===== src/rtl/xalu_word_seq_if.sv =====
// ---------------------------------------------------------------------------
// xalu_word_seq_if
// Host-side command/result bundle for xalu_word_seq.
//   master : host (drives start/op/com/cin/a/b, receives status and result)
//   slave  : sequencer (receives command, drives busy/done/result/flags)
// Signals:
//   start, op[2:0], com, cin, a[W-1:0], b[W-1:0]   host -> sequencer
//   busy, done, result[W-1:0], cout, zero, neg_zero, equ   sequencer -> host
// W = 4*NIBBLES.
// ---------------------------------------------------------------------------
interface xalu_word_seq_if #(
  parameter int NIBBLES = 4
);
  localparam int W = 4 * NIBBLES;

  logic         start;
  logic [2:0]   op;
  logic         com;
  logic         cin;
  logic [W-1:0] a;
  logic [W-1:0] b;

  logic         busy;
  logic         done;
  logic [W-1:0] result;
  logic         cout;
  logic         zero;
  logic         neg_zero;
  logic         equ;

  modport master (
    output start, op, com, cin, a, b,
    input  busy, done, result, cout, zero, neg_zero, equ
  );

  modport slave (
    input  start, op, com, cin, a, b,
    output busy, done, result, cout, zero, neg_zero, equ
  );
endinterface


===== src/rtl/xalu_word_seq.sv =====
// ---------------------------------------------------------------------------
// xalu_word_seq
// Builds word-wide operations from one external 4-bit ALU slice by driving it
// one nibble per cycle and chaining the carry between passes.
//
// Ports:
//   clk, rst_n          clock, asynchronous active-low reset
//   host (slave)        command in (start/op/com/cin/a/b), status and
//                       result out (busy/done/result/cout/zero/neg_zero/equ)
//   alu_a, alu_b        nibble operands to the slice
//   alu_f, alu_com      function code / complement mode to the slice
//   alu_ci_right/left   carry inputs to the slice
//   alu_d               slice result nibble
//   alu_co_left/right   slice carry outputs
//   alu_equ             slice nibble equality
//
// Op codes: 0 ADD, 1 AND, 2 OR, 3 XOR, 4 PASSA, 5 PASSB, 6 SHR, 7 SHL.
// SHR walks nibbles MSB first with the carry entering on the left; all other
// ops walk LSB first with the carry entering on the right.
// ---------------------------------------------------------------------------
module xalu_word_seq #(
  parameter int NIBBLES = 4
) (
  input  logic              clk,
  input  logic              rst_n,
  xalu_word_seq_if.slave    host,
  output logic [3:0]        alu_a,
  output logic [3:0]        alu_b,
  output logic [2:0]        alu_f,
  output logic              alu_com,
  output logic              alu_ci_right,
  output logic              alu_ci_left,
  input  logic [3:0]        alu_d,
  input  logic              alu_co_left,
  input  logic              alu_co_right,
  input  logic              alu_equ
);
  localparam int W  = 4 * NIBBLES;
  localparam int CW = (NIBBLES > 1) ? $clog2(NIBBLES) : 1;

  localparam logic [2:0] OP_ADD = 3'd0;
  localparam logic [2:0] OP_SHR = 3'd6;
  localparam logic [2:0] OP_SHL = 3'd7;

  typedef enum logic [1:0] {
    IDLE = 2'd0,
    RUN  = 2'd1,
    DONE = 2'd2
  } state_t;

  state_t         state_reg, state_next;

  logic [2:0]     op_reg;
  logic           com_reg;
  logic           cin_reg;
  logic [W-1:0]   a_reg;
  logic [W-1:0]   b_reg;
  logic [CW-1:0]  cnt_reg;
  logic           carry_reg;
  logic           equ_acc_reg;

  logic [W-1:0]   result_reg;
  logic           cout_reg;
  logic           zero_reg;
  logic           neg_zero_reg;
  logic           equ_reg;

  logic [W-1:0]   result_next;
  logic [3:0]     a_nib [NIBBLES];
  logic [3:0]     b_nib [NIBBLES];

  logic           accept;
  logic           is_shr;
  logic           first_nib;
  logic           last_nib;
  logic [CW-1:0]  idx;
  logic           run;

  assign run       = (state_reg == RUN);
  // DONE also accepts so back-to-back commands need no idle cycle.
  assign accept    = host.start && (state_reg != RUN);
  assign is_shr    = (op_reg == OP_SHR);
  assign first_nib = (cnt_reg == '0);
  assign last_nib  = (cnt_reg == CW'(NIBBLES - 1));
  // Physical nibble index: step counter for LSB-first ops, mirrored for SHR.
  assign idx       = is_shr ? (CW'(NIBBLES - 1) - cnt_reg) : cnt_reg;

  // Split operands into nibbles and merge the slice result into its lane.
  generate
    for (genvar gi = 0; gi < NIBBLES; gi++) begin : g_nib
      assign a_nib[gi] = a_reg[4*gi +: 4];
      assign b_nib[gi] = b_reg[4*gi +: 4];
      assign result_next[4*gi +: 4] = (run && (idx == CW'(gi))) ? alu_d
                                                                : result_reg[4*gi +: 4];
    end
  endgenerate

  // Next-state and slice drive; slice inputs are muxes of registered state only.
  always_comb begin
    state_next   = state_reg;
    alu_a        = 4'd0;
    alu_b        = 4'd0;
    alu_f        = 3'd0;
    alu_com      = 1'b0;
    alu_ci_right = 1'b0;
    alu_ci_left  = 1'b0;
    case (state_reg)
      IDLE: begin
        if (host.start) state_next = RUN;
      end
      RUN: begin
        alu_a   = a_nib[idx];
        alu_b   = b_nib[idx];
        alu_f   = op_reg;
        alu_com = com_reg;
        if (is_shr) alu_ci_left  = first_nib ? cin_reg : carry_reg;
        else        alu_ci_right = first_nib ? cin_reg : carry_reg;
        if (last_nib) state_next = DONE;
      end
      DONE: begin
        state_next = host.start ? RUN : IDLE;
      end
      default: state_next = IDLE;
    endcase
  end

  always_ff @(posedge clk or negedge rst_n) begin
    if (!rst_n) begin
      state_reg    <= IDLE;
      op_reg       <= 3'd0;
      com_reg      <= 1'b0;
      cin_reg      <= 1'b0;
      a_reg        <= '0;
      b_reg        <= '0;
      cnt_reg      <= '0;
      carry_reg    <= 1'b0;
      equ_acc_reg  <= 1'b0;
      result_reg   <= '0;
      cout_reg     <= 1'b0;
      zero_reg     <= 1'b0;
      neg_zero_reg <= 1'b0;
      equ_reg      <= 1'b0;
    end else begin
      state_reg <= state_next;
      if (accept) begin
        op_reg      <= host.op;
        com_reg     <= host.com;
        cin_reg     <= host.cin;
        a_reg       <= host.a;
        b_reg       <= host.b;
        cnt_reg     <= '0;
        equ_acc_reg <= 1'b1;
      end else if (run) begin
        result_reg  <= result_next;
        carry_reg   <= is_shr ? alu_co_right : alu_co_left;
        equ_acc_reg <= equ_acc_reg & alu_equ;
        cnt_reg     <= cnt_reg + CW'(1);
        if (last_nib) begin
          // Flags land on the same edge as done, from the fully assembled word.
          zero_reg     <= (result_next == '0);
          neg_zero_reg <= (result_next == '1);
          equ_reg      <= equ_acc_reg & alu_equ;
          if ((op_reg == OP_ADD) || (op_reg == OP_SHL)) cout_reg <= alu_co_left;
          else if (is_shr)                              cout_reg <= alu_co_right;
          else                                          cout_reg <= 1'b0;
        end
      end
    end
  end

  assign host.busy     = (state_reg != IDLE);
  assign host.done     = (state_reg == DONE);
  assign host.result   = result_reg;
  assign host.cout     = cout_reg;
  assign host.zero     = zero_reg;
  assign host.neg_zero = neg_zero_reg;
  assign host.equ      = equ_reg;
endmodule


===== src/flat_wrapper.sv =====
// flat-port wrapper written by rule: the top's interface ports become plain ports
module xalu_word_seq_flat 
#(
  parameter int NIBBLES = 4
)
  (clk, rst_n, alu_a, alu_b, alu_f, alu_com, alu_ci_right, alu_ci_left, alu_d, alu_co_left, alu_co_right, alu_equ, host_start, host_op, host_com, host_cin, host_a, host_b, host_busy, host_done, host_result, host_cout, host_zero, host_neg_zero, host_equ);
  xalu_word_seq_if #(.NIBBLES(NIBBLES)) host_i ();
  input  logic clk;
  input  logic rst_n;
  output logic [3:0] alu_a;
  output logic [3:0] alu_b;
  output logic [2:0] alu_f;
  output logic alu_com;
  output logic alu_ci_right;
  output logic alu_ci_left;
  input  logic [3:0] alu_d;
  input  logic alu_co_left;
  input  logic alu_co_right;
  input  logic alu_equ;
  input wire logic [$bits(host_i.start)-1:0] host_start;
  input wire logic [$bits(host_i.op)-1:0] host_op;
  input wire logic [$bits(host_i.com)-1:0] host_com;
  input wire logic [$bits(host_i.cin)-1:0] host_cin;
  input wire logic [$bits(host_i.a)-1:0] host_a;
  input wire logic [$bits(host_i.b)-1:0] host_b;
  output wire logic [$bits(host_i.busy)-1:0] host_busy;
  output wire logic [$bits(host_i.done)-1:0] host_done;
  output wire logic [$bits(host_i.result)-1:0] host_result;
  output wire logic [$bits(host_i.cout)-1:0] host_cout;
  output wire logic [$bits(host_i.zero)-1:0] host_zero;
  output wire logic [$bits(host_i.neg_zero)-1:0] host_neg_zero;
  output wire logic [$bits(host_i.equ)-1:0] host_equ;
  assign host_i.start = host_start;
  assign host_i.op = host_op;
  assign host_i.com = host_com;
  assign host_i.cin = host_cin;
  assign host_i.a = host_a;
  assign host_i.b = host_b;
  assign host_busy = host_i.busy;
  assign host_done = host_i.done;
  assign host_result = host_i.result;
  assign host_cout = host_i.cout;
  assign host_zero = host_i.zero;
  assign host_neg_zero = host_i.neg_zero;
  assign host_equ = host_i.equ;
  xalu_word_seq #(.NIBBLES(NIBBLES)) u_core (.clk(clk), .rst_n(rst_n), .host(host_i), .alu_a(alu_a), .alu_b(alu_b), .alu_f(alu_f), .alu_com(alu_com), .alu_ci_right(alu_ci_right), .alu_ci_left(alu_ci_left), .alu_d(alu_d), .alu_co_left(alu_co_left), .alu_co_right(alu_co_right), .alu_equ(alu_equ));
endmodule

===== config.mk =====
export PLATFORM = asap7
export DESIGN_NAME = xalu_word_seq_flat
export DESIGN_NICKNAME = d
export VERILOG_FILES = /design/src/rtl/xalu_word_seq_if.sv /design/src/rtl/xalu_word_seq.sv /design/src/flat_wrapper.sv
export SDC_FILE = /design/constraint.sdc
export NUM_CORES = 1
export LEC_CHECK = 0
export BUFFER_PORTS_ARGS = -buffer_cell BUFx3_ASAP7_75t_R
export CAP_MARGIN = 20
export CORE_MARGIN = 1.5
export CORE_UTILIZATION = 40
export CORNER = BC
export CTS_CLUSTER_SIZE = 24
export DETAILED_ROUTE_END_ITERATION = 12
export MAX_ROUTING_LAYER = M5
export PLACE_DENSITY = 0.68
export REMOVE_ABC_BUFFERS = 1
export SYNTH_ARGS = -nofsm -noshare
export SYNTH_HDL_FRONTEND = slang
export SYNTH_SLANG_ARGS = --single-unit

===== constraint.sdc =====
# times in ps, capacitances in fF
create_clock -name clk -period 332 [get_ports clk]
set_clock_uncertainty 15 [all_clocks]
set_input_delay 49.8 -clock clk [delete_from_list [all_inputs] [get_ports clk]]
set_output_delay 49.8 -clock clk [all_outputs]
set_load 5 [all_outputs]

===== asap7_excerpts/config.mk =====
# Excerpt of asap7/config.mk
# The design's config.mk overrides what is set with ?=.
export DONT_USE_CELLS          = *x1p*_ASAP7* *xp*_ASAP7*
export DONT_USE_CELLS          += SDF* ICG*
export IO_PLACER_H             ?= M4
export IO_PLACER_V             ?= M5
export PLACE_DENSITY ?= 0.60
export MIN_ROUTING_LAYER       ?= M2
export MIN_CLK_ROUTING_LAYER   ?= M4
export MAX_ROUTING_LAYER       ?= M7

===== asap7_excerpts/tech.lef =====
# Excerpt of asap7/lef/asap7_tech_1x_201209.lef
LAYER M1
  TYPE ROUTING ;
  DIRECTION VERTICAL ;
  PITCH 0.036 ;
  WIDTH 0.018 ;
END M1
LAYER M2
  TYPE ROUTING ;
  DIRECTION HORIZONTAL ;
  WIDTH 0.018 ;
  PITCH 0.045 0.036 ;
END M2
LAYER M3
  TYPE ROUTING ;
  DIRECTION VERTICAL ;
  PITCH 0.036 ;
  WIDTH 0.018 ;
END M3
LAYER M4
  TYPE ROUTING ;
  DIRECTION HORIZONTAL ;
  PITCH 0.048 ;
  WIDTH 0.024 ;
END M4
LAYER M5
  TYPE ROUTING ;
  DIRECTION VERTICAL ;
  PITCH 0.048 ;
  WIDTH 0.024 ;
END M5
LAYER M6
  TYPE ROUTING ;
  DIRECTION HORIZONTAL ;
  PITCH 0.064 ;
  WIDTH 0.032 ;
END M6
LAYER M7
  TYPE ROUTING ;
  DIRECTION VERTICAL ;
  PITCH 0.064 ;
  WIDTH 0.032 ;
  TYPE ROUTING ;
  DIRECTION VERTICAL ;
END M7
# Excerpt of asap7/lef/asap7sc7p5t_28_R_1x_220121a.lef
SITE asap7sc7p5t
  CLASS CORE ;
  SIZE 0.054 BY 0.270 ;
END asap7sc7p5t

===== asap7_excerpts/setRC.tcl =====
# Excerpt of asap7/setRC.tcl
# kohm/um and fF/um, for estimates until the routed wires are extracted.
set_layer_rc -layer M2 -resistance 4.62311E-02 -capacitance 1.84542E-01
set_layer_rc -layer M3 -resistance 3.63251E-02 -capacitance 1.53955E-01
set_layer_rc -layer M4 -resistance 2.03083E-02 -capacitance 1.89434E-01
set_layer_rc -layer M5 -resistance 1.93005E-02 -capacitance 1.71593E-01
set_layer_rc -layer M6 -resistance 1.18619E-02 -capacitance 1.76146E-01
set_layer_rc -layer M7 -resistance 1.25311E-02 -capacitance 1.47030E-01
set_wire_rc -signal -resistance 3.23151E-02 -capacitance 1.73323E-01
set_wire_rc -clock -resistance 5.13971E-02 -capacitance 1.44549E-01

===== asap7_excerpts/cells.lib =====
/* An excerpt, not the whole library; the values are those that the flow read. Cells: for some kinds
   of gate, the type with the most total area after synthesis of run 1. It also covers part of the
   worst setup path after synthesis of run 1. Some of that path's arcs have their delay table, in
   full. All files have the units and conditions of the first. Everything else is left out. */
/* asap7/lib/NLDM/asap7sc7p5t_AO_RVT_FF_nldm_211120.lib.gz */
library (asap7sc7p5t_AO_RVT_FF_nldm_211120) {
  delay_model : table_lookup;
  capacitive_load_unit (1,ff);
  leakage_power_unit : "1pW";
  time_unit : "1ps";
  voltage_unit : "1V";
  nom_temperature : 0;
  nom_voltage : 0.77;
  operating_conditions (PVT_0P77V_0C) {
    process : 1;
    temperature : 0;
    voltage : 0.77;
  }
  cell (AO21x1_ASAP7_75t_R) {
    area : 0.08748;
    leakage_power () {
      value : 82.0151;
    }
    pin (Y) {
      direction : output;
      function : "(A1 * A2) + (B)";
      max_capacitance : 46.08;
    }
    pin (A1) {
      direction : input;
      capacitance : 0.620008;
      rise_capacitance : 0.620008;
      fall_capacitance : 0.611597;
    }
    pin (A2) {
      direction : input;
      capacitance : 0.634173;
      rise_capacitance : 0.634173;
      fall_capacitance : 0.634001;
    }
    pin (B) {
      direction : input;
      capacitance : 0.634463;
      rise_capacitance : 0.626818;
      fall_capacitance : 0.634463;
    }
  }
}
/* asap7/lib/NLDM/asap7sc7p5t_SIMPLE_RVT_FF_nldm_211120.lib.gz */
library (asap7sc7p5t_SIMPLE_RVT_FF_nldm_250407) {
  lu_table_template (delay_template_7x7) {
    variable_1 : input_net_transition;
    variable_2 : total_output_net_capacitance;
  }
  cell (AND2x2_ASAP7_75t_R) {
    area : 0.08748;
    cell_leakage_power : 91.3895;
    leakage_power () {
      value : 91.3895;
    }
    pin (Y) {
      direction : output;
      function : "(A * B)";
      max_capacitance : 92.16;
    }
    pin (A) {
      direction : input;
      capacitance : 0.565527;
      rise_capacitance : 0.565527;
      fall_capacitance : 0.554236;
    }
    pin (B) {
      direction : input;
      capacitance : 0.577011;
      rise_capacitance : 0.576139;
      fall_capacitance : 0.577011;
    }
  }
  cell (AND4x1_ASAP7_75t_R) {
    area : 0.10206;
    pin (Y) {
      direction : output;
      function : "(A * B * C * D)";
      max_capacitance : 46.08;
      timing () {
        related_pin : "D";
        timing_sense : positive_unate;
        timing_type : combinational;
        cell_rise (delay_template_7x7) {
          index_1 ("5, 10, 20, 40, 80, 160, 320");
          index_2 ("0.72, 1.44, 2.88, 5.76, 11.52, 23.04, 46.08");
          values ( \
            "21.5407, 24.4278, 29.2699, 37.665, 53.196, 83.5155, 143.911", \
            "22.1376, 25.022, 29.858, 38.2563, 53.791, 84.1086, 144.489", \
            "23.1777, 26.0617, 30.894, 39.2961, 54.8279, 85.1505, 145.556", \
            "24.6138, 27.5692, 32.4811, 40.9674, 56.5559, 86.8762, 147.269", \
            "26.7493, 29.7651, 34.758, 43.3363, 59.0565, 89.5232, 149.919", \
            "29.9204, 33.1069, 38.3001, 47.0652, 62.9146, 93.4259, 153.977", \
            "34.1975, 37.717, 43.3561, 52.6223, 68.9572, 99.7136, 160.329" \
          );
        }
      }
    }
    pin (A) {
      direction : input;
      capacitance : 0.65759;
      rise_capacitance : 0.656388;
      fall_capacitance : 0.65759;
    }
    pin (B) {
      direction : input;
      capacitance : 0.613859;
      rise_capacitance : 0.613859;
      fall_capacitance : 0.603316;
    }
    pin (C) {
      direction : input;
      capacitance : 0.612111;
      rise_capacitance : 0.612111;
      fall_capacitance : 0.600632;
    }
    pin (D) {
      direction : input;
      capacitance : 0.630056;
      rise_capacitance : 0.630056;
      fall_capacitance : 0.617848;
    }
  }
  cell (NAND2x1_ASAP7_75t_R) {
    area : 0.08748;
    cell_leakage_power : 73.0228;
    leakage_power () {
      value : 73.0228;
    }
    pin (Y) {
      direction : output;
      function : "(!A) + (!B)";
      max_capacitance : 46.08;
    }
    pin (A) {
      direction : input;
      capacitance : 1.07898;
      rise_capacitance : 1.07898;
      fall_capacitance : 1.04531;
    }
    pin (B) {
      direction : input;
      capacitance : 1.08055;
      rise_capacitance : 1.07894;
      fall_capacitance : 1.08055;
    }
  }
  cell (NOR2x1_ASAP7_75t_R) {
    area : 0.08748;
    cell_leakage_power : 45.8729;
    leakage_power () {
      value : 45.8729;
    }
    pin (Y) {
      direction : output;
      function : "(!A * !B)";
      max_capacitance : 46.08;
      timing () {
        related_pin : "B";
        timing_sense : negative_unate;
        timing_type : combinational;
        cell_rise (delay_template_7x7) {
          index_1 ("5, 10, 20, 40, 80, 160, 320");
          index_2 ("0.72, 1.44, 2.88, 5.76, 11.52, 23.04, 46.08");
          values ( \
            "5.97304, 7.93538, 11.7201, 19.1487, 33.8854, 63.3077, 122.093", \
            "7.35075, 9.4301, 13.2457, 20.7021, 35.4657, 64.9064, 123.721", \
            "9.11875, 11.9025, 16.3684, 23.8618, 38.6546, 68.128, 126.977", \
            "11.4874, 15.1058, 20.9371, 30.0901, 45.1159, 74.5354, 133.43", \
            "14.5919, 19.3293, 27.0275, 39.0425, 57.5385, 87.6138, 146.398", \
            "18.7822, 24.9336, 34.8863, 50.7146, 75.1764, 112.421, 172.605", \
            "24.3169, 32.3296, 45.2711, 65.9873, 98.0907, 147.468, 222.148" \
          );
        }
      }
    }
    pin (A) {
      direction : input;
      capacitance : 1.08944;
      rise_capacitance : 1.05275;
      fall_capacitance : 1.08944;
    }
    pin (B) {
      direction : input;
      capacitance : 1.10419;
      rise_capacitance : 1.10419;
      fall_capacitance : 1.10223;
    }
  }
}
/* asap7/lib/NLDM/asap7sc7p5t_SEQ_RVT_FF_nldm_220123.lib */
library (asap7sc7p5t_SEQ_RVT_FF_nldm_220123) {
  cell (DFFASRHQNx1_ASAP7_75t_R) {
    area : 0.37908;
    leakage_power () {
      value : 190.671;
    }
    pin (QN) {
      direction : output;
      function : "IQN";
      max_capacitance : 46.08;
    }
    pin (CLK) {
      direction : input;
      capacitance : 0.503152;
      rise_capacitance : 0.503152;
      fall_capacitance : 0.502958;
    }
    pin (D) {
      direction : input;
      capacitance : 0.623429;
      rise_capacitance : 0.623429;
      fall_capacitance : 0.620511;
    }
    pin (RESETN) {
      direction : input;
      capacitance : 0.802909;
      rise_capacitance : 0.802909;
      fall_capacitance : 0.800303;
    }
    pin (SETN) {
      direction : input;
      capacitance : 1.16446;
      rise_capacitance : 1.16211;
      fall_capacitance : 1.16446;
    }
    ff (IQN,IQNN) {
      clear : "!SETN";
      clocked_on : "CLK";
      next_state : "!D";
      preset : "!RESETN";
    }
  }
}

* Word-level counts from Yosys, hierarchy flattened *
Index checks and enable logic that the tools add are counted.

word-level totals
  register bits after elaboration = 63
  input bits = 47
  output and inout port bits = 36

operators by class
  add/sub/neg operators = 2
  $lt $le $gt $ge = 1
  eq/ne operators = 12
  muxes and demuxes = 31
  bitwise operators = 3
  reduce and logical (&&, ||, !) cells = 16

operators by type and width
  cell                    number
  $mux W4                 10
  $bmux W4 S2             2
  $eq A16 B16 Y1 const B  1
  $logic_not A16 Y1       1
  $mux W1                 12
  $mux W2                 5
  $eq A2 B2 Y1 const B    4
  $eq A3 B3 Y1 const B    2
  $logic_not A2 Y1        3
  $pmux W2 S3             1
  $logic_and A1 B1 Y1     5
  $eq A2 B1 Y1 const B    2
  $ne A2 B1 Y1 const B    2
  $reduce_and A2 Y1       2
  $reduce_bool A2 Y1      2
  $ge A3 B3 Y1 const B    1
  $logic_not A3 Y1        1
  $mux W3                 1
  $not A2 Y3              1
  $reduce_and A3 Y1       1
  $add A2 B1 Y2 const B   1
  $ne A2 B2 Y1 const B    1
  $sub A2 B2 Y2 const A   1
  $and A1 B1 Y1           1
  other kinds (2)         2

* Longest topological paths before layout *
Gate-level depths: netlist of run 1.

  word-level depth = 7
  mapped depth = 10

* Worst setup path after synthesis of run 1 *
OpenSTA, ideal clock, no wires.

  kind = flip-flop to output port
  start = register u_core.op_reg[1]
  end = output port alu_a[0]
  arrival = 196.9 ps
  slack = 70.3 ps
  stages on the path, launching flop included = 7
  path buffers = 1
  cells stage by stage = DFFASRHQNx1 NOR2x1 BUFx2 AND4x1 NOR2x1 OR2x2 AOI21x1

on the way
  word-level cells in the longest chain between the ends = 7

RTL lines
  item                                        line                  text
  start: declaration                          xalu_word_seq.sv:53   logic [2:0] op_reg;
  start signal: assignment                    xalu_word_seq.sv:146  op_reg <= host.op;
  $eq A3 B3 Y1                                xalu_word_seq.sv:82   assign is_shr = (op_reg == OP_SHR);
  $mux W2                                     xalu_word_seq.sv:86   assign idx = is_shr ? (CW'(NIBBLES - 1) - cnt_reg) : cnt_reg;
  $not A2 Y3 (implied by the code)            xalu_word_seq.sv:112  alu_a = a_nib[idx];
  $bmux W4 S2                                 xalu_word_seq.sv:112
  $mux W4 (implied by the code) (2 in a row)  xalu_word_seq.sv:112
  $mux W4                                     xalu_word_seq.sv:107  case (state_reg)
  end: declaration                            flat_wrapper.sv:10    output logic [3:0] alu_a;

Every way passes these cells. The select of a mux whose other input is x is not followed.

* Worst setup path in the final report of run 1 *
  start = register u_core.op_reg[1]
  end = output port alu_a[1]

Same word-level chain as after synthesis.

* Use of the excerpt's cells after synthesis of run 1 *
cells by type
  cell type                      number  total area (um2)
  DFFASRHQNx1                    63      23.882
  AO21x1                         62      5.424
  NOR2x1                         51      4.461
  AND2x2                         19      1.662
  NAND2x1                        19      1.662
  AND4x1                         4       0.408
  types not in the excerpt (30)  162     16.592
  all cells                      380     54.092

* Cell delays on the worst setup path before layout of run 1 *
OpenSTA, ideal clock, no wires.

start of the path
  kind = flip-flop to output port
  clock arrival at the launching flip-flop = 0.0 ps

arcs
  cell type    timing arc  transitions   input transition (ps)  fanout  load capacitance (fF)  cell delay (ps)  output arrival (ps)
  DFFASRHQNx1  CLK to QN   rise to fall  0.0                    5       4.45                   50.5             50.5
  NOR2x1       B to Y      fall to rise  34.3                   5       3.36                   21.1             71.6
  BUFx2        A to Y      rise to rise  28.6                   10      6.20                   25.7             97.3
  AND4x1       D to Y      rise to rise  21.7                   5       3.98                   34.2             131.5
  NOR2x1       A to Y      rise to fall  29.7                   8       4.57                   23.7             155.2
  OR2x2        B to Y      fall to fall  30.5                   1       1.24                   22.8             178.0
  AOI21x1      A1 to Y     fall to rise  8.1                    1       5.00                   18.9             196.9

at the end point
  arrival = 196.9 ps
  required time = 267.2 ps
  slack = 70.3 ps

==> PnR_summary.wiki, run 1 <==
{| class="wikitable"
! Metric !! Value
|-
| Residual antenna-violating net count after detailed routing || 0
|-
| Vias in the first global route || 4042
|-
| Leakage power || 35.1 nW
|-
| Top area cells in the synthesized netlist || DFFASRHQNx1_ASAP7_75t_R (44%), AO21x1_ASAP7_75t_R (10%), NOR2x1_ASAP7_75t_R (8.2%)
|-
| Pre-CTS setup slack || 44.1 ps
|-
| Startpoint type of the worst setup path || flip-flop
|-
| P&R area growth vs syn || 30.5%
|-
| Utilization after layout || 53.6%
|-
| Slowest cell on the critical path || DFFASRHQNx1_ASAP7_75t_R
|-
| FP Rows || 42
|-
| Critical path, cell by cell || NOR2x2 > AND3x1 > NOR2x2 > OA222x2 > AOI21x1 > BUFx3
|-
| Post-Route Setup TNS || 0 ps
|-
| Overall power consumption || 2.04 mW
|-
| M2 layer wirelength in the final routing || 501 µm
|-
| Inst Count DP || 596
|-
| GRT Util Overall || 9.45%
|-
| Total clock buffers created by CTS || 9
|-
| Die height || 14.6 µm
|-
| Half-perimeter wire length after detailed placement || 928 µm
|-
| Worst reg2reg endpoint || u_core.host.neg_zero$_DFFE_PN0P_
|-
| Run status || complete, no violations
|-
| Critical Path Max Stage Delay || 60 ps
|-
| Actual transition at the worst max-transition pin || 167 ps
|-
| Clock insertion delay at the later pin of the skew report || 46 ps
|-
| Congestion Overflow GR || 0
|-
| 1st-pass router iterations || 5
|-
| Global-route wire length before repair || 1980 µm
|-
| Worst min-delay path class || input pin to flip-flop
|-
| Worst vdd ir || 0.00602 V
|-
| Total routed wirelength || 1260 µm
|-
| Ys async rst share || 100%
|-
| H-tree depth || 3
|-
| Largest buffer count on any clock path || 2
|-
| Final hold violation count || 0
|-
| Worst Path Max Fanout || 14
|-
| Max Fclk || 3120 MHz
|-
| Clock-pin slew on the worst setup and hold paths || 15 ps
|-
| Shortest period the worst path allows || 321 ps
|-
| Max_slew headroom || 47.9%
|-
| Cell area after synthesis || 54.1 µm²
|-
| Ports || 83
|-
| Commonest cells in the netlist || DFFASRHQNx1_ASAP7_75t_R (63), AO21x1_ASAP7_75t_R (62), NOR2x1_ASAP7_75t_R (51)
|-
| Hold path start || host_start
|-
| Final cell count without fillers || 653
|-
| Final routed wire length divided by cell count || 1.92 µm
|-
| Crit Reg-Reg Startpoint || u_core.state_reg[0]$_DFFE_PN0P_
|-
| Setup-failing EPs final || 0
|-
| Crit path setup slack, layout || 11.4 ps
|-
| Fraction of final layout cells with drive strength greater than 1 || 40.8%
|-
| Final-report max-slew violation count || 0
|-
| Routability-driven placement congestion ratio || 0.581
|-
| Sequential-to-total area share from yosys stat || 44.2%
|-
| RSZ-0062 raised after global routing || no
|-
| CTS Sinks || 63
|-
| Clock tree from TritonCTS || done
|-
| Count of yosys warnings during synthesis || 1
|-
| Count of routing violations after the opening detailed-route iteration || 79
|-
| Arrival time at the worst endpoint || 256 ps
|-
| Critical path data required time || 267 ps
|-
| Launching element of the worst setup path || u_core.op_reg[1]$_DFFE_PN0P_
|-
| Vias/cell || 6.56
|-
| Starting density of the core || 41.1%
|-
| Die outline width || 14.6 µm
|-
| Library cell with the highest instance count after synthesis || DFFASRHQNx1_ASAP7_75t_R
|-
| Total via count after detailed routing || 4286
|-
| CTS root buffer || BUFx4_ASAP7_75t_R
|-
| Worst setup EP type || primary output
|-
| Count of cells along the worst register-to-register path || 7
|-
| Count of buffers inserted at the top-level ports || 82
|-
| CORE AREA || 132 µm²
|-
| Total area of sequential cells || 23.9 µm²
|-
| Areal power density over the cells || 28900 nW/µm²
|-
| Synth Flop Type || DFFASRHQNx1_ASAP7_75t_R
|-
| Worst setup path category || flip-flop to primary output
|-
| Mean Syn Cell Area || 0.142 µm²
|-
| Wire length on M4 || 128 µm
|-
| Die Outline Area || 214 µm²
|-
| Leading area contributor after synthesis || DFFASRHQNx1_ASAP7_75t_R
|-
| Worst setup path endpoint || alu_a[1]
|-
| Most frequent CP cell || NOR2x2_ASAP7_75t_R
|-
| Post-synthesis sequential element count || 63
|-
| Fraction of synthesized cell area taken by the top area cell type || 44.2%
|-
| Setup slack of the worst register-to-register path || 59 ps
|-
| Max Cap Violations || 0
|-
| Post-route fraction of the period consumed by the critical path || 96.6%
|-
| Sum of M3 wire segment lengths after detailed routing || 584 µm
|-
| Post-route DRC || 0
|-
| Count of mapped cells out of synthesis || 380
|-
| Fill cells || 720
|-
| Antenna fix cells || 0
|-
| Pin count of the biggest net entering global routing || 64
|-
| Final-stage net count || 611
|-
| Post-synth cell types || 36
|-
| DR top layer || M5
|-
| Total area of multi-input combinational cells || 26.8 µm²
|}
-- placed cells by master, fill, tap and decap left out, types with 7 or more instances in the layout --
cell                     synthesis  final
BUFx4_ASAP7_75t_R                0      9
NAND2x1_ASAP7_75t_R             19     19
OA211x2_ASAP7_75t_R             13     13
AND2x2_ASAP7_75t_R              19     19
BUFx3_ASAP7_75t_R                7     93
INVx1_ASAP7_75t_R               33     33
AOI21x1_ASAP7_75t_R             10     10
OA222x2_ASAP7_75t_R              8      8
NOR2x1_ASAP7_75t_R              51     48
DFFASRHQNx1_ASAP7_75t_R         63     63
TIEHIx1_ASAP7_75t_R              1     63
AND3x1_ASAP7_75t_R               7      7
AO21x1_ASAP7_75t_R              62     62
OA21x2_ASAP7_75t_R              11     11
OR2x2_ASAP7_75t_R               13     13
BUFx2_ASAP7_75t_R               13     40
-- power by group --
part | switching, mW | leakage [nW] | total [mW] | internal (mW)
logic | 0.646 | 26.5 | 1.22 | 0.570
registers | 0.125 | 7.22 | 0.601 | 0.476
clock network | 0.102 | 1.40 | 0.224 | 0.122
-- critical path: cells and delay by family (launching register included) --
kind	cells	cell delay (ps)
AND/OR/NAND/NOR	3	89
flip-flops	1	59
buffers and inverters	1	18
AO/OA/AOI/OAI	2	37
-- worst min path at each step --
stage                                      endpoint  depth (start not counted)
CTS                  u_core.equ_acc_reg$_DFFE_PN0P_                          2
finish              u_core.state_reg[0]$_DFFE_PN0P_                          2
floorplan               u_core.a_reg[0]$_DFFE_PN0P_                          0
detailed placement     u_core.host.zero$_DFFE_PN0P_                          2
global placement       u_core.host.zero$_DFFE_PN0P_                          2
global route        u_core.state_reg[0]$_DFFE_PN0P_                          2
-- area by class of cell --
cell class | count | share of cell area, %
Inverter | 36 | 2.38
Clock buffer | 14 | 2.33
Clock inverter | 2 | 0.207
Timing Repair Buffer | 133 | 15.9
Tap cell | 84 | 3.47
Sequential cell | 63 | 33.8
Tie cell | 63 | 3.90
Multi-Input combinational cell | 258 | 38.0
-- kinds of logic after synthesis --
family / Yosys count / synth area share (%)
AOI/OAI and AO/OA: 130 / 27.7
xor gates and xnor gates: 1 / 0.296
buffers and inverters: 58 / 6.52
DFF: 63 / 44.2
other: 1 / 0.0809
and+or+nand+nor: 127 / 21.2
-- routing by layer --
| layer | up-vias | global-route usage (%) |
|---|---|---|
| M1 | 1627 | - |
| M2 | 2329 | 16.5 |
| M3 | 283 | 13.9 |
| M4 | 47 | 2.71 |
| M5 | 0 | 2.46 |
| M6 | 0 | - |
| M7 | - | - |
-- stage by stage --
step,instance area (µm²),hold slack (ps)
after floorplan,55.0,17.9
after global placement,65.5,33.1
after detailed placement,65.5,33.0
after CTS,70.1,1.08
after global routing,70.6,1.26
final,70.6,3.49
-- repair_timing --
item | 4_1_cts | 5_1_grt
setup endpoints to repair | 8 | 8
hold buffers | 37 | 1
setup buffers | 0 | 3
endpoints found under the hold margin | 37 | 1
gates resized for setup | 1 | 2
cloned | 0 | 0
Power figures use the tool's default switching activity.
==> run 2: changes to the inputs <==
--- a/config.mk
+++ b/config.mk
@@ -7,13 +7,13 @@
 export LEC_CHECK = 0
 export BUFFER_PORTS_ARGS = -buffer_cell BUFx3_ASAP7_75t_R
 export CAP_MARGIN = 20
-export CORE_MARGIN = 1.5
 export CORE_UTILIZATION = 40
 export CORNER = BC
 export CTS_CLUSTER_SIZE = 24
 export DETAILED_ROUTE_END_ITERATION = 12
 export MAX_ROUTING_LAYER = M5
 export PLACE_DENSITY = 0.68
+export RECOVER_POWER = 25
 export REMOVE_ABC_BUFFERS = 1
 export SYNTH_ARGS = -nofsm -noshare
 export SYNTH_HDL_FRONTEND = slang
==> PnR_summary.wiki, run 2 (synthesized netlist as in run 1, its figures left out) <==
{| class="wikitable"
! Metric !! Value
|-
| Run status || complete, no violations (unchanged)
|-
| Count of routing violations after the opening detailed-route iteration || 55 (was 79)
|-
| Critical path data required time || 267 ps (about the same)
|-
| Vias/cell || 6.38 (was 6.56)
|-
| DR top layer || M5 (unchanged)
|-
| Areal power density over the cells || 28900 nW/µm² (about the same)
|-
| Shortest period the worst path allows || 322 ps (was 321 ps)
|-
| Hold path start || host_start (unchanged)
|-
| Pin count of the biggest net entering global routing || 64 (unchanged)
|-
| Vias in the first global route || 3999 (was 4042)
|-
| WHS Endpoint || u_core.state_reg[0]$_DFFE_PN0P_ (unchanged)
|-
| Leakage power || 35.3 nW (was 35.1 nW)
|-
| Clock-pin slew on the worst setup and hold paths || 17 ps (was 15 ps)
|-
| Count of buffers inserted at the top-level ports || 82 (unchanged)
|-
| Buffers & Inverters on Critical Path || 1 (unchanged)
|-
| Worst vdd ir || 0.00749 V (was 0.00602 V)
|-
| Total routed wirelength || 1220 µm (was 1260 µm)
|-
| Antenna fix cells || 0 (unchanged)
|-
| Max_slew headroom || 33.6% (was 47.9%)
|-
| Worst reg2reg endpoint || u_core.host.neg_zero$_DFFE_PN0P_ (unchanged)
|-
| Count of cells along the worst register-to-register path || 9 (was 7)
|-
| Worst setup EP type || primary output (unchanged)
|-
| Post-Route Setup TNS || 0 ps (unchanged)
|-
| Worst setup path category || flip-flop to primary output (unchanged)
|-
| Fraction of final layout cells with drive strength greater than 1 || 41.1% (was 40.8%)
|-
| Setup-failing EPs final || 0 (unchanged)
|-
| Leading cell type in the layout, fill and taps excluded || BUFx3_ASAP7_75t_R (unchanged)
|-
| Final hold violation count || 0 (unchanged)
|-
| Total area of multi-input combinational cells || 26.8 µm² (unchanged)
|-
| Starting density of the core || 41.3% (was 41.1%)
|-
| Max Fclk || 3110 MHz (was 3120 MHz)
|-
| CTS root buffer || BUFx4_ASAP7_75t_R (unchanged)
|-
| Kind of cell adding the most delay to the critical path || compound AO/OA/AOI/OAI gates (was simple AND/OR/NAND/NOR gates)
|-
| Crit path setup slack, layout || 9.97 ps (was 11.4 ps)
|-
| Die Outline Area || 186 µm² (was 214 µm²)
|-
| Congestion Overflow GR || 0 (unchanged)
|-
| CORE AREA || 131 µm² (was 132 µm²)
|-
| Clock insertion delay at the later pin of the skew report || 47 ps (was 46 ps)
|-
| Largest buffer count on any clock path || 2 (unchanged)
|-
| Total via count after detailed routing || 4187 (was 4286)
|-
| Final-report max-slew violation count || 0 (unchanged)
|-
| Critical path, cell by cell || NOR2x2 > NAND2x1 > OA21x2 > OA222x2 > AOI21x1 > BUFx3 (was NOR2x2 > AND3x1 > NOR2x2 > OA222x2 > AOI21x1 > BUFx3)
|-
| Global-route wire length before repair || 1910 µm (was 1980 µm)
|-
| Commonest non-fill, non-tap cells in the layout || BUFx3_ASAP7_75t_R (94), DFFASRHQNx1_ASAP7_75t_R (63), TIEHIx1_ASAP7_75t_R (63) (was BUFx3_ASAP7_75t_R (93), DFFASRHQNx1_ASAP7_75t_R (63), TIEHIx1_ASAP7_75t_R (63))
|-
| Clock tree from TritonCTS || done (unchanged)
|-
| Ports || 83 (unchanged)
|-
| Crit Reg-Reg Startpoint || u_core.cnt_reg[0]$_DFFE_PN0P_ (was u_core.state_reg[0]$_DFFE_PN0P_)
|-
| Post-route fraction of the period consumed by the critical path || 97.0% (was 96.6%)
|-
| Worst min-delay path class || input pin to flip-flop (unchanged)
|-
| P&R area growth vs syn || 30.8% (was 30.5%)
|-
| Fill cells || 719 (was 720)
|-
| FP Rows || 42 (unchanged)
|-
| Sum of M3 wire segment lengths after detailed routing || 579 µm (was 584 µm)
|-
| Worst Path Max Fanout || 14 (unchanged)
|-
| Inst Count DP || 593 (was 596)
|-
| Residual antenna-violating net count after detailed routing || 0 (unchanged)
|-
| Hold Path Cell Cnt || 2 (unchanged)
|-
| Startpoint type of the worst setup path || flip-flop (unchanged)
|-
| Arrival time at the worst endpoint || 257 ps (was 256 ps)
|-
| Half-perimeter wire length after detailed placement || 876 µm (was 928 µm)
|-
| Die height || 13.6 µm (was 14.6 µm)
|-
| GRT Util Overall || 10.8% (was 9.45%)
|-
| Actual transition at the worst max-transition pin || 213 ps (was 167 ps)
|-
| Pre-CTS setup slack || 43.6 ps (was 44.1 ps)
|-
| Final-stage net count || 614 (was 611)
|-
| Routability-driven placement congestion ratio || 0.593 (was 0.581)
|-
| Total area of sequential cells || 23.9 µm² (unchanged)
|-
| CTS Sinks || 63 (unchanged)
|-
| Max Cap Violations || 0 (unchanged)
|-
| H-tree depth || 3 (unchanged)
|-
| M2 layer wirelength in the final routing || 494 µm (was 501 µm)
|-
| Total clock buffers created by CTS || 9 (unchanged)
|-
| Die outline width || 13.6 µm (was 14.6 µm)
|-
| 1st-pass router iterations || 3 (was 5)
|-
| Final routed wire length divided by cell count || 1.85 µm (was 1.92 µm)
|-
| Wire length on M4 || 96 µm (was 128 µm)
|-
| Slowest cell on the critical path || DFFASRHQNx1_ASAP7_75t_R (unchanged)
|-
| Final cell count without fillers || 656 (was 653)
|-
| Critical Path Max Stage Delay || 57 ps (was 60 ps)
|-
| Post-route DRC || 0 (unchanged)
|-
| Setup slack of the worst register-to-register path || 50 ps (was 59 ps)
|}
[run 2: cell count changes in the layout (fill, tap and decap cells not counted)]
cell / change
INVx5_ASAP7_75t_R: +1
BUFx3_ASAP7_75t_R: +1
BUFx2_ASAP7_75t_R: -1
INVx4_ASAP7_75t_R: +3
BUFx8_ASAP7_75t_R: -2
BUFx6f_ASAP7_75t_R: +1
[run 2: through the flow]
stage	hold slack, ps	total power [mW]	util (%)	cell area, µm²
floorplan	17.9	1.52	-	55.0
global placement	32.5	1.77	49.8	65.3
detailed placement	32.9	1.78	49.8	65.3
CTS	0.981	2.01	53.3	69.8
global route	0.132	2.11	54.0	70.7
finish	2.75	2.04	54.0	70.7
[run 2: worst max path at each step]
stage / from / endpoint / slack [ps] / depth (start not counted)
3_3_place_gp: u_core.op_reg[1]$_DFFE_PN0P_ / alu_b[3] / 47 / 6
2_1_floorplan: u_core.state_reg[0]$_DFFE_PN0P_ / u_core.equ_acc_reg$_DFFE_PN0P_ / 7 / 4
5_1_grt: u_core.op_reg[2]$_DFFE_PN0P_ / alu_b[2] / -0.3 / 6
3_5_place_dp: u_core.op_reg[1]$_DFFE_PN0P_ / alu_a[0] / 44 / 6
6_report: u_core.op_reg[2]$_DFFE_PN0P_ / alu_b[2] / 10 / 6
4_1_cts: u_core.cnt_reg[0]$_DFFE_PN0P_ / alu_a[0] / 0.6 / 6
[run 2: repair_timing]
item	4_1_cts	5_1_grt
pin swaps	0	0
resized for setup	1	2
hold buffers	38	0
endpoints found under the setup margin	8	8
endpoints found under the hold margin	38	0
setup buffers	0	9
[run 2: report_power, final]
part | leakage, nW | total, mW | internal (mW) | switching (mW)
Combinational | 26.8 | 1.23 | 0.580 | 0.651
Clock | 1.29 | 0.215 | 0.0958 | 0.119
Sequential | 7.22 | 0.597 | 0.475 | 0.122
[run 2: worst reg2reg max path, stage by stage, from the launching register on]
cell and delay (ps):
DFFASRHQNx1_ASAP7_75t_R 55, BUFx6f_ASAP7_75t_R 21, OR2x6_ASAP7_75t_R 20, OR3x2_ASAP7_75t_R 36, INVx5_ASAP7_75t_R 14, AO21x1_ASAP7_75t_R 37, AOI21x1_ASAP7_75t_R 17, INVx3_ASAP7_75t_R 7
AND5x1_ASAP7_75t_R 27, AO32x2_ASAP7_75t_R 21
[run 2: layout make-up]
| cell class | instances | area share, % |
|---|---|---|
| Multi-Input combinational cell | 258 | 37.9 |
| Sequential cell | 63 | 33.8 |
| Timing Repair Buffer | 136 | 16.3 |
| Tie cell | 63 | 3.90 |
| Tap cell | 84 | 3.46 |
| Inverter | 36 | 2.37 |
| Clock buffer | 10 | 1.63 |
| Clock inverter | 6 | 0.721 |
[run 2: per-layer routing]
| metal | up-vias | GRT usage (%) |
|---|---|---|
| M1 | 1633 | - |
| M4 | 47 | 2.89 |
| M3 | 214 | 16.2 |
| M6 | 0 | - |
| M2 | 2293 | 18.7 |
| M5 | 0 | 2.99 |
| M7 | - | - |
==> run 3: changes to the inputs <==
--- a/config.mk
+++ b/config.mk
@@ -11,7 +11,6 @@
 export CORNER = BC
 export CTS_CLUSTER_SIZE = 24
 export DETAILED_ROUTE_END_ITERATION = 12
-export MAX_ROUTING_LAYER = M5
 export PLACE_DENSITY = 0.68
 export RECOVER_POWER = 25
 export REMOVE_ABC_BUFFERS = 1
==> PnR_summary.wiki, run 3 (synthesized netlist as in run 1, its figures left out) <==
{| class="wikitable"
! Metric !! Value
|-
| Actual transition at the worst max-transition pin || 215 ps (was 213 ps)
|-
| Wire length on M4 || 115 µm (was 96 µm)
|-
| M2 layer wirelength in the final routing || 475 µm (was 494 µm)
|-
| Final routed wire length divided by cell count || 1.84 µm (was 1.85 µm)
|-
| Worst vdd ir || 0.00663 V (was 0.00749 V)
|-
| GRT Util Overall || 8.06% (was 10.8%)
|-
| Final-stage net count || 608 (was 614)
|-
| Post-route fraction of the period consumed by the critical path || 95.9% (was 97.0%)
|-
| Areal power density over the cells || 29100 nW/µm² (was 28900 nW/µm²)
|-
| Hold path start || host_start (unchanged)
|-
| Worst setup EP type || primary output (unchanged)
|-
| CTS root buffer || BUFx4_ASAP7_75t_R (unchanged)
|-
| Half-perimeter wire length after detailed placement || 875 µm (was 876 µm)
|-
| Fraction of final layout cells with drive strength greater than 1 || 40.5% (was 41.1%)
|-
| Final cell count without fillers || 649 (was 656)
|-
| Setup-failing EPs final || 0 (unchanged)
|-
| Kind of cell adding the most delay to the critical path || simple AND/OR/NAND/NOR gates (was compound AO/OA/AOI/OAI gates)
|-
| Largest buffer count on any clock path || 2 (unchanged)
|-
| CTS Sinks || 63 (unchanged)
|-
| 1st-pass router iterations || 4 (was 3)
|-
| Crit Reg-Reg Startpoint || u_core.state_reg[0]$_DFFE_PN0P_ (was u_core.cnt_reg[0]$_DFFE_PN0P_)
|-
| Clock tree from TritonCTS || done (unchanged)
|-
| Arrival time at the worst endpoint || 254 ps (was 257 ps)
|-
| Clock-pin slew on the worst setup and hold paths || 15 ps (was 17 ps)
|-
| Leakage power || 35.2 nW (was 35.3 nW)
|-
| Most frequent CP cell || NOR2x2_ASAP7_75t_R
|-
| H-tree depth || 3 (unchanged)
|-
| Max_slew headroom || 32.9% (was 33.6%)
|-
| Critical Path Max Stage Delay || 58 ps (was 57 ps)
|-
| Post-route DRC || 0 (unchanged)
|-
| Final Hold Slack || 3.68 ps (was 2.75 ps)
|-
| RSZ-0062 raised after global routing || no
|-
| Critical path data required time || 267 ps (about the same)
|-
| Total via count after detailed routing || 4215 (was 4187)
|-
| Run status || complete, no violations (unchanged)
|-
| Worst Path Max Fanout || 14 (unchanged)
|-
| CORE AREA || 131 µm² (unchanged)
|-
| Shortest period the worst path allows || 318 ps (was 322 ps)
|-
| Buffers & Inverters on Critical Path || 1 (unchanged)
|-
| Final hold violation count || 0 (unchanged)
|-
| Worst setup path category || flip-flop to primary output (unchanged)
|-
| Ports || 83 (unchanged)
|-
| Routability-driven placement congestion ratio || 0.561 (was 0.593)
|-
| Vias/cell || 6.49 (was 6.38)
|-
| Commonest non-fill, non-tap cells in the layout || BUFx3_ASAP7_75t_R (89), DFFASRHQNx1_ASAP7_75t_R (63), TIEHIx1_ASAP7_75t_R (63) (was BUFx3_ASAP7_75t_R (94), DFFASRHQNx1_ASAP7_75t_R (63), TIEHIx1_ASAP7_75t_R (63))
|-
| Count of routing violations after the opening detailed-route iteration || 63 (was 55)
|-
| Pin count of the biggest net entering global routing || 64 (unchanged)
|-
| Worst min-delay path class || input pin to flip-flop (unchanged)
|-
| Slowest cell on the critical path || DFFASRHQNx1_ASAP7_75t_R (unchanged)
|-
| Inst Count DP || 593 (unchanged)
|-
| Launching element of the worst setup path || u_core.op_reg[1]$_DFFE_PN0P_ (was u_core.op_reg[2]$_DFFE_PN0P_)
|-
| Residual antenna-violating net count after detailed routing || 0 (unchanged)
|-
| Starting density of the core || 41.3% (unchanged)
|-
| Vias in the first global route || 3926 (was 3999)
|-
| Total routed wirelength || 1190 µm (was 1220 µm)
|-
| Clock insertion delay at the later pin of the skew report || 46 ps (was 47 ps)
|-
| Max Cap Violations || 0 (unchanged)
|-
| Leading cell type in the layout, fill and taps excluded || BUFx3_ASAP7_75t_R (unchanged)
|-
| Final-report max-slew violation count || 0 (unchanged)
|-
| Die Outline Area || 186 µm² (unchanged)
|-
| Global-route wire length before repair || 1870 µm (was 1910 µm)
|-
| Startpoint type of the worst setup path || flip-flop (unchanged)
|-
| Die height || 13.6 µm (unchanged)
|-
| Sum of M3 wire segment lengths after detailed routing || 554 µm (was 579 µm)
|-
| Critical path, cell by cell || NOR2x2 > AND3x1 > NOR2x2 > OA222x2 > AOI21x1 > BUFx3 (was NOR2x2 > NAND2x1 > OA21x2 > OA222x2 > AOI21x1 > BUFx3)
|-
| FP Rows || 42 (unchanged)
|-
| Total clock buffers created by CTS || 9 (unchanged)
|-
| Congestion Overflow GR || 0 (unchanged)
|-
| Setup slack of the worst register-to-register path || 53 ps (was 50 ps)
|-
| Count of buffers inserted at the top-level ports || 82 (unchanged)
|-
| P&R area growth vs syn || 30.4% (was 30.8%)
|-
| Antenna fix cells || 0 (unchanged)
|-
| Die outline width || 13.6 µm (unchanged)
|-
| Max Fclk || 3140 MHz (was 3110 MHz)
|-
| Post-Route Setup TNS || 0 ps (unchanged)
|}
-- run 3: changes by cell type in the layout (fill, tap and decap cells not counted) --
cell,delta
NAND2x1_ASAP7_75t_R,-1
BUFx8_ASAP7_75t_R,+3
BUFx6f_ASAP7_75t_R,-1
INVx3_ASAP7_75t_R,-2
NAND2x2_ASAP7_75t_R,+1
INVx4_ASAP7_75t_R,-2
BUFx3_ASAP7_75t_R,-5
BUFx12_ASAP7_75t_R,+1
INVx5_ASAP7_75t_R,-1
-- run 3: area by class of cell --
type / instances / area (µm²)
clock buffer: 14 / 1.91
clock inverter: 1 / 0.0875
fill: 692 / 60.5
inverter: 36 / 1.68
multi-input combinational: 258 / 26.9
sequential: 63 / 23.9
tap: 84 / 2.45
tie: 63 / 2.76
timing repair buffer: 130 / 10.9
-- run 3: routing by layer --
| layer | share of wire, % | track usage [%] | vias up |
|---|---|---|---|
| M1 | - | - | 1620 |
| M5 | 3.9 | 3.06 | 2 |
| M7 | 0 | 0 | - |
| M4 | 9.7 | 3.19 | 51 |
| M3 | 47 | 15.3 | 255 |
| M2 | 40 | 18.1 | 2287 |
| M6 | 0 | 0 | 0 |
-- run 3: worst paths after layout --
path                                                endpoint  cells past startpoint
min in group asynchronous  u_core.host.result[8]$_DFFE_PN0P_                      1
max reg2reg                       u_core.com_reg$_DFFE_PN0P_                      5
min reg2reg                     u_core.host.zero$_DFFE_PN0P_                      2
max                                                 alu_a[3]                      6
max in group asynchronous       u_core.op_reg[1]$_DFFE_PN0P_                      1
min                          u_core.state_reg[0]$_DFFE_PN0P_                      2
-- run 3: what timing repair did --
| item | CTS | global route |
|---|---|---|
| setup buffers | 0 | 3 |
| resized for setup | 1 | 3 |
| endpoints found under the setup margin | 8 | 8 |
| hold buffers | 37 | 1 |
| endpoints found under the hold margin | 37 | 1 |
-- run 3: worst register-to-register path, stage by stage (launching register included) --
cell,delay [ps]
DFFASRHQNx1_ASAP7_75t_R,59
INVx1_ASAP7_75t_R,30
NAND2x1_ASAP7_75t_R,48
AND2x2_ASAP7_75t_R,50
BUFx6f_ASAP7_75t_R,35
AO21x1_ASAP7_75t_R,29
-- run 3: power breakdown --
part / switching, mW / total (mW) / leakage, nW / internal, mW
combinational: 0.644 / 1.21 / 26.4 / 0.562
clock: 0.103 / 0.250 / 1.66 / 0.147
sequential: 0.124 / 0.600 / 7.22 / 0.476
total: 0.871 / 2.06 / 35.2 / 1.18
-- run 3: through the flow --
| stage | power, mW | area (µm²) | worst slack [ps] | utilization [%] |
|---|---|---|---|---|
| 4_1_cts | 2.05 | 70.1 | 1.51 | 53.5 |
| 6_report | 2.06 | 70.6 | 13.5 | 53.8 |
| 3_5_place_dp | 1.78 | 65.3 | 44.2 | 49.8 |
| 5_1_grt | 2.12 | 70.6 | 1.47 | 53.8 |
| 2_1_floorplan | 1.52 | 55.0 | 7.17 | - |
| 3_3_place_gp | 1.77 | 65.3 | 47.6 | 49.8 |
